===== config.mk =====
export PLATFORM = ihp-sg13g2
export DESIGN_NAME = seq_divider_64
export DESIGN_NICKNAME = d
export VERILOG_FILES = /design/src/rtl/seq_divider_64.sv
export SDC_FILE = /design/constraint.sdc
export NUM_CORES = 1
export LEC_CHECK = 0
export BUFFER_PORTS_ARGS = -buffer_cell sg13g2_buf_2
export CAP_MARGIN = 20
export CORE_ASPECT_RATIO = 0.75
export CORE_UTILIZATION = 25
export DETAILED_ROUTE_END_ITERATION = 12
export PLACE_DENSITY_LB_ADDON = 0.1
export SYNTH_ARGS = -nofsm -noshare
export SYNTH_HDL_FRONTEND = slang
export SYNTH_SLANG_ARGS = --single-unit

===== constraint.sdc =====
create_clock -name clk -period 6.95 [get_ports clk]
set_input_delay 0.695 -clock clk [delete_from_list [all_inputs] [get_ports clk]]
set_output_delay 0.695 -clock clk [all_outputs]
set_load 0.05 [all_outputs]

===== src/rtl/seq_divider_64.sv =====
// seq_divider_64: iterative restoring divider for RV64M DIV/DIVU/REM/REMU.
// One trial subtraction per cycle; divide-by-zero and signed overflow take a
// one-cycle shortcut straight to the fix-up state.
module seq_divider_64 #(
  parameter int XLEN = 64
) (
  input  logic            clk,
  input  logic            rst_n,
  input  logic            start,
  input  logic            is_signed,
  input  logic [XLEN-1:0] dividend,
  input  logic [XLEN-1:0] divisor,
  output logic            busy,
  output logic            done,
  output logic [XLEN-1:0] quotient,
  output logic [XLEN-1:0] remainder,
  output logic            div_by_zero
);

  localparam int CW = $clog2(XLEN) + 1;

  localparam logic [1:0] S_IDLE = 2'd0;
  localparam logic [1:0] S_CALC = 2'd1;
  localparam logic [1:0] S_FIX  = 2'd2;

  localparam logic [XLEN-1:0] MIN_VAL = {1'b1, {(XLEN-1){1'b0}}};

  logic [1:0]      r_state;
  logic [CW-1:0]   r_cnt;
  logic [XLEN-1:0] r_rem;
  logic [XLEN-1:0] r_quo;
  logic [XLEN-1:0] r_dvsr;
  logic [XLEN-1:0] r_dvnd;
  logic            r_sgn_a;
  logic            r_sgn_b;
  logic            r_zero;
  logic            r_ovf;
  logic [XLEN-1:0] r_q;
  logic [XLEN-1:0] r_r;
  logic            r_dz;
  logic            r_done;

  logic            w_neg_a;
  logic            w_neg_b;
  logic [XLEN-1:0] w_abs_a;
  logic [XLEN-1:0] w_abs_b;
  logic            w_is_zero;
  logic            w_is_ovf;
  logic [XLEN-1:0] w_shift_lo;
  logic            w_borrow;
  logic [XLEN-1:0] w_diff;
  logic            w_ge;
  logic [XLEN-1:0] w_rem_next;
  logic [XLEN-1:0] w_quo_next;
  logic [XLEN-1:0] w_q_fix;
  logic [XLEN-1:0] w_r_fix;

  assign w_neg_a   = is_signed & dividend[XLEN-1];
  assign w_neg_b   = is_signed & divisor[XLEN-1];
  assign w_abs_a   = w_neg_a ? (~dividend + 1'b1) : dividend;
  assign w_abs_b   = w_neg_b ? (~divisor + 1'b1) : divisor;
  assign w_is_zero = (divisor == '0);
  assign w_is_ovf  = is_signed & (dividend == MIN_VAL) & (divisor == '1);

  // The XLEN+1-bit trial is split: if the bit shifted out of r_rem is set the
  // shifted value is already >= 2^XLEN > divisor, so the trial succeeds and the
  // low XLEN bits of the modular difference are the exact new remainder.
  assign w_shift_lo           = {r_rem[XLEN-2:0], r_quo[XLEN-1]};
  assign {w_borrow, w_diff}   = {1'b0, w_shift_lo} - {1'b0, r_dvsr};
  assign w_ge                 = r_rem[XLEN-1] | ~w_borrow;
  assign w_rem_next           = w_ge ? w_diff : w_shift_lo;
  assign w_quo_next           = {r_quo[XLEN-2:0], w_ge};

  // Final result selection, including sign correction and the special cases
  always_comb begin
    w_q_fix = r_quo;
    w_r_fix = r_rem;
    if (r_zero) begin
      w_q_fix = '1;
      w_r_fix = r_dvnd;
    end else if (r_ovf) begin
      w_q_fix = MIN_VAL;
      w_r_fix = '0;
    end else begin
      if (r_sgn_a ^ r_sgn_b) w_q_fix = ~r_quo + 1'b1;
      if (r_sgn_a)           w_r_fix = ~r_rem + 1'b1;
    end
  end

  // Control FSM and iteration datapath
  always_ff @(posedge clk or negedge rst_n) begin
    if (!rst_n) begin
      r_state <= S_IDLE;
      r_cnt   <= '0;
      r_rem   <= '0;
      r_quo   <= '0;
      r_dvsr  <= '0;
      r_dvnd  <= '0;
      r_sgn_a <= 1'b0;
      r_sgn_b <= 1'b0;
      r_zero  <= 1'b0;
      r_ovf   <= 1'b0;
    end else begin
      case (r_state)
        S_IDLE: begin
          if (start) begin
            r_dvnd  <= dividend;
            r_sgn_a <= w_neg_a;
            r_sgn_b <= w_neg_b;
            r_zero  <= w_is_zero;
            r_ovf   <= w_is_ovf & ~w_is_zero;
            r_rem   <= '0;
            r_quo   <= w_abs_a;
            r_dvsr  <= w_abs_b;
            if (w_is_zero || w_is_ovf) begin
              r_state <= S_FIX;
            end else begin
              r_cnt   <= CW'(XLEN);
              r_state <= S_CALC;
            end
          end
        end
        S_CALC: begin
          r_rem <= w_rem_next;
          r_quo <= w_quo_next;
          r_cnt <= r_cnt - 1'b1;
          if (r_cnt == CW'(1)) r_state <= S_FIX;
        end
        S_FIX: begin
          r_state <= S_IDLE;
        end
        default: begin
          r_state <= S_IDLE;
        end
      endcase
    end
  end

  // Result registers and the single-cycle done pulse
  always_ff @(posedge clk or negedge rst_n) begin
    if (!rst_n) begin
      r_q    <= '0;
      r_r    <= '0;
      r_dz   <= 1'b0;
      r_done <= 1'b0;
    end else begin
      r_done <= (r_state == S_FIX);
      if (r_state == S_FIX) begin
        r_q  <= w_q_fix;
        r_r  <= w_r_fix;
        r_dz <= r_zero;
      end
    end
  end

  assign busy        = (r_state == S_CALC) || (r_state == S_FIX);
  assign done        = r_done;
  assign quotient    = r_q;
  assign remainder   = r_r;
  assign div_by_zero = r_dz;

endmodule

**After elaboration in Yosys (flattened, before gate mapping)**

Index checks and enable logic that the tools add are counted.

- Equal/unequal tests: 8
- Reductions and logical operators: 9
- Bitwise operators: 13
- Add/subtract/negate cells: 6
- Muxes and demuxes: 20

Operators with widths:

| kind | number |
|---|---|
| $mux 64 | 11 |
| $add 64x1->64 const B | 4 |
| $not 64->64 | 4 |
| $pmux 64 s2 | 2 |
| $eq 64x64->1 const B | 2 |
| $sub 64x64->65 | 1 |
| $logic_not 64->1 | 1 |
| $mux 7 | 2 |
| $pmux 7 s2 | 1 |
| $eq 7x1->1 const B | 1 |
| $sub 7x1->7 const B | 1 |
| $mux 2 | 3 |
| $ne 2x2->1 const B | 3 |
| $reduce_and 2->1 | 3 |
| $and 1x1->1 | 5 |
| $pmux 2 s2 | 1 |
| $reduce_and 3->1 | 1 |
| $eq 2x1->1 const B | 1 |
| $eq 2x2->1 const B | 1 |
| $logic_not 2->1 | 1 |
| $logic_or 1x1->1 | 2 |
| $not 1->1 | 2 |
| $reduce_bool 2->1 | 1 |
| $or 1x1->1 | 1 |
| $xor 1x1->1 | 1 |

- Bits in registers: 399
- Input port bits: 132
- Word-level logic and storage cells: 70
- Output and inout bits: 131

**Logic depth before layout (Yosys ltp)**

- Word-level depth: 7
- Gate-level depth with buffers: 29
- Gate-level depth less buffers: 21

**Worst setup path before layout**

OpenSTA, ideal clock, no wires.

- Path kind: input port to flip-flop
- From: input divisor[1]
- To: register r_cnt[1]
- Library setup time: 0.117 ns
- Data required time: 6.833 ns
- Arrival time: 3.944 ns
- Setup slack: 2.889 ns
- Cell stages on the path: 29
- Cells stage by stage: buf_4 -> nor4_2 -> and4_1 -> buf_2 -> nand4_1 -> nor4_2 -> nand4_1 -> nor2_2 -> nand2_2 -> or3_1 -> nand2b_2 -> or3_1 -> buf_2 -> nor3_2 -> nor2b_2 -> nor2b_2 -> and4_1 -> buf_2 -> and4_1 -> buf_4 -> and3_1 -> buf_2 -> nand3_1 -> or2_1 -> buf_1 -> and2_1 -> buf_2 -> a21oi_2 -> a21o_1

- Longest elaborated chain between the ends: 5

RTL lines:

| item | line | source |
|---|---|---|
| from (decl) | 12 | `input logic [XLEN-1:0] divisor,` |
| $eq 64x64->1 | 63 | `assign w_is_ovf = is_signed & (dividend == MIN_VAL) & (divisor == '1);` |
| $and 1x1->1 | 63 |  |
| $logic_or 1x1->1 (*) | 115 | `if (w_is_zero \|\| w_is_ovf) begin` |
| $ne 2x2->1 (no line) (*) | -- |  |
| $reduce_and 3->1 (no line) (*) | -- |  |
| to (signal assigned) | 118 | `r_cnt <= CW'(XLEN);` |
| to (signal assigned) | 126 | `r_cnt <= r_cnt - 1'b1;` |
| to (decl) | 29 | `logic [CW-1:0] r_cnt;` |

Mark *: on every way between the ends. The rest lies on a longest branch, timed or not.
A chain may end at the register's enable or synchronous reset.

**Final worst setup path**

- From: register r_quo[0]
- To: register r_q[63], in the netlist quotient[63]

- Longest elaborated chain between the ends: 5

RTL lines:

| item | line | source |
|---|---|---|
| from (decl) | 31 | `logic [XLEN-1:0] r_quo;` |
| from (signal assigned) | 113 | `r_quo <= w_abs_a;` |
| from (signal assigned) | 125 | `r_quo <= w_quo_next;` |
| $not 64->64 | 85 | `if (r_sgn_a ^ r_sgn_b) w_q_fix = ~r_quo + 1'b1;` |
| $add 64x1->64 | 85 |  |
| $mux 64 | 85 |  |
| $mux 64 | 81 | `end else if (r_ovf) begin` |
| $mux 64 | 78 | `if (r_zero) begin` |
| to (signal assigned) | 149 | `r_q <= w_q_fix;` |
| to (decl) | 38 | `logic [XLEN-1:0] r_q;` |

No other way between the ends.

==> results.tsv <==
stage	metric	value	unit
outcome	status	finished clean	
worst_hold_path	hold_start	r_dvsr[32]$_DFFE_PN0P_	
floorplan	n_tap_cell	0	
power_and_ir_drop	peakVddDrop	3.18	mV
sta	worst_slew_pin_slew	0.638	ns
critical_path	critical_path_class	reg2reg	
sta	rsz0062_at_grt	false	
sta	tns	0	ns
cts	numCtsBuffers	59	
critical_path	crit_buf_inv	0	
cells_and_area	drive_gt1_share	10.5	%
critical_path	end_kind	flop	
critical_path	r2r_end	quotient[63]$_DFFE_PN0P_	
power_and_ir_drop	p_per_area	251	nW/µm²
worst_hold_path	min_to	r_dvsr[32]$_DFFE_PN0P_	
cells_and_area	final_core_util	27.6	%
cells_and_area	fillers	12700	
synthesis	synthFlopType	dfrbpq_1	
detailed_routing	drc_errors	0	
global_routing	overflow	0	
critical_path	cp_max_fo	6	
power_and_ir_drop	p_leak	8600	nW
cts	htreeDepth	3	
critical_path	startpoint	r_quo[0]$_DFFE_PN0P_	
cts	clock_latency	0.31	ns
sta	slew_headroom	74.5	%
global_routing	grt_max_degree	9	
synthesis	ys_seq_area_share	41.6	%
synthesis	ys_warn_count	1	
critical_path	crit_chain	or4_1, nor4_2, and4_1, nand3_1, nor4_2, nand3b_1, nor4_2, nand2b_1, or4_1, nor4_2, and2_1, nand3_1, nor4_2, and4_1, nand3b_1, nor3_2, nor2b_1, nor2b_1, a21oi_1, xnor2_1, a22oi_1	
critical_path	crit_top_cell	nor4_2	
cells_and_area	multi_input_area	23100	µm²
placed_design	gp_congestion	0.500	
cells_and_area	area_growth	8.74	%
sta	hold_viol_final	0	
sta	drv_fanout	0	
cts	cts_tree	done	
cells_and_area	regArea	19500	µm²
cts	clockBufferDepth	3	
sta	fin_crit	4.61	ns
critical_path	ff2ff_path_depth	21	
detailed_routing	drt_first_iter_violations	1066	
floorplan	start_util	25.4	%
global_routing	busiest_layer	Metal2	
cts	cts.clk_slew.worst_paths	0.03	ns
job	drv_cap	0	
detailed_routing	dr_total_vias	22000	
synthesis	synth_area	46900	µm²
synthesis	syn_inst	3245	
critical_path	critPathLaunchType	flop	
cells_and_area	diodes	0	
sta	fin_skew	0.0120	ns
floorplan	ios	263	
detailed_routing	via_per_inst	6.44	
global_routing	grtUsagemetal2	15.0	%
detailed_routing	drtPass1Iterations	6	
synthesis	synth_fp_nets	3377	
placed_design	dpl.hpwl	109000	µm
floorplan	rows	98	
placed_design	io_buffers	262	
critical_path	rr_startpoint	r_quo[0]$_DFFE_PN0P_	
worst_hold_path	hold_path_class	reg2reg	
cts	clockRootBuffer	buf_16	
synthesis	yosysUniqueCellTypes	36	
cts	cts_hold_buf	0	
cells_and_area	fin_nets	3550	
critical_path	cp.required	7.10	ns
critical_path	reg2reg_slack	2.34	ns
sta	setup_viol	0	
sta	drv_slew	0	
detailed_routing	ant_nets	0	
global_routing	antenna_found_initial	0	
global_routing	grtUsagemetal3	14.9	%
detailed_routing	routed_wl	131000	µm
critical_path	cpPeakStageDelay	0.38	ns
global_routing	grtUsageTotal	7.53	%
critical_path	cp_top_family	simple AND/OR/NAND/NOR gates	
cts	postCtsSetupBuffers	0	
sta	max_freq	0.217	GHz
cts	cts-resized-gates	0	
floorplan	coreArea	185000	µm²
floorplan	die_h	410	µm
floorplan	dieArea	220000	µm²
synthesis	ys_ff_latch	399	
cts	clock-sinks	399	
global_routing	grt_pass1_vias	23700	
floorplan	die_w	535	µm
detailed_routing	routedWlPerCell	38.1	µm
worst_hold_path	min_path_cells	2	
global_routing	grt_pass1_wl	186000	µm
global_routing	grt_util_metal4	0.0627	%
critical_path	critPathArrivalTime	4.77	ns
synthesis	synth.avg_cell_area	14.5	µm²
critical_path	slowest_stage	xnor2_1	
sta	fin_crit_sh	66.4	%
==> synthesized netlist by cell type, types with 21 or more instances <==
| master | number | area [µm²] |
|---|---|---|
| xnor2_1 | 239 | 3470 |
| nor2b_1 | 72 | 653 |
| nand2_1 | 277 | 2010 |
| buf_2 | 21 | 191 |
| nand4_1 | 34 | 370 |
| mux2_1 | 58 | 1050 |
| nand2b_1 | 69 | 626 |
| inv_1 | 186 | 1010 |
| nor2_1 | 226 | 1640 |
| nand3_1 | 27 | 245 |
| a21oi_1 | 173 | 1570 |
| or2_1 | 24 | 218 |
| xor2_1 | 147 | 2130 |
| o21ai_1 | 428 | 3880 |
| a21o_1 | 56 | 711 |
| buf_1 | 395 | 2870 |
| a22oi_1 | 154 | 1670 |
| and2_1 | 35 | 318 |
| dfrbpq_1 | 399 | 19500 |
| nor4_1 | 27 | 294 |
| nor3_1 | 76 | 689 |
==> worst max path at each step <==
stage	cells after the start	slack (ns)	end
floorplan	29	2.89	r_cnt[1]$_DFFE_PN0P_
global placement	21	2.23	quotient[63]$_DFFE_PN0P_
detailed placement	21	2.26	quotient[63]$_DFFE_PN0P_
CTS	21	2.23	quotient[63]$_DFFE_PN0P_
global route	21	1.81	quotient[63]$_DFFE_PN0P_
finish	21	2.34	quotient[63]$_DFFE_PN0P_
==> cells by family after synthesis <==
group                  Yosys count  synth area share (%)
flip-flops                     399                  41.6
multiplexers                    58                  2.24
XOR/XNOR                       386                  11.9
AND/OR/NAND/NOR                955                  17.8
AO/OA/AOI/OAI                  831                  17.3
buffers and inverters          616                  9.10
==> cells in the final DEF (no fill, tap or decap), types with 11 or more instances in the layout <==
cell,n
and2_1,35
nor4_2,12
nand4_1,34
xnor2_1,239
nand2b_1,69
o21ai_1,428
buf_2,262
nand2_1,277
or4_1,12
nand3b_1,14
buf_16,65
a21o_1,56
nor2b_1,72
a21oi_1,173
dfrbpq_1,399
or3_1,14
a22oi_1,154
nor2_1,226
a221oi_1,19
xor2_1,147
nor3_1,76
buf_1,280
inv_1,187
nor4_1,27
nand3_1,27
mux2_1,58
or2_1,24
and3_1,11
==> area by class of cell <==
class | count | area share, %
timing repair buffer | 542 | 8.64
inverter | 186 | 1.98
multi-input combinational | 2230 | 45.3
sequential | 399 | 38.3
clock inverter | 1 | 0.0107
clock buffer | 65 | 5.78
==> where the power goes <==
group	total [mW]	internal, mW	switching, mW
Combinational	5.30	2.05	3.25
Sequential	5.38	4.59	0.788
Clock	2.12	1.36	0.751
==> metrics by stage <==
step	total power, mW	cell area, µm²	worst slack, ns	hold WS [ns]	cells
floorplan	9.12	46900	2.89	0.258	3245
detailed placement	10.8	48100	2.26	0.278	3357
global placement	10.7	48100	2.23	0.274	3357
global route	13.7	51100	1.81	0.303	3423
finish	12.8	51100	2.34	0.283	3423
CTS	12.9	51100	2.23	0.288	3423
==> layer usage <==
layer / share of wire, % / routed length (µm) / vias to the layer above
Metal5: 0.032 / 42 / -
Metal4: 1.1 / 1440 / 2
Metal3: 54 / 70900 / 216
Metal2: 45 / 58200 / 10400
Metal1: - / - / 11400
==> worst register-to-register path, stage delays in order, from the launching register on <==
cell and delay [ns]:
dfrbpq_1 0.22, or4_1 0.26, nor4_2 0.18, and4_1 0.25, nand3_1 0.22, nor4_2 0.17, nand3b_1 0.19, nor4_2 0.15
nand2b_1 0.21, or4_1 0.29, nor4_2 0.14, and2_1 0.15, nand3_1 0.20, nor4_2 0.20, and4_1 0.25, nand3b_1 0.17
nor3_2 0.11, nor2b_1 0.16, nor2b_1 0.18, a21oi_1 0.27, xnor2_1 0.38, a22oi_1 0.11
==> sequential cells by signal (all words and copies together), names as in the netlist, 2 cells and up <==
signal     count
quotient      64
r_dvnd        64
r_dvsr        64
r_quo         64
r_rem         64
remainder     64
r_cnt          7
r_state        2
No activity file was read; power rests on OpenSTA's default activity.
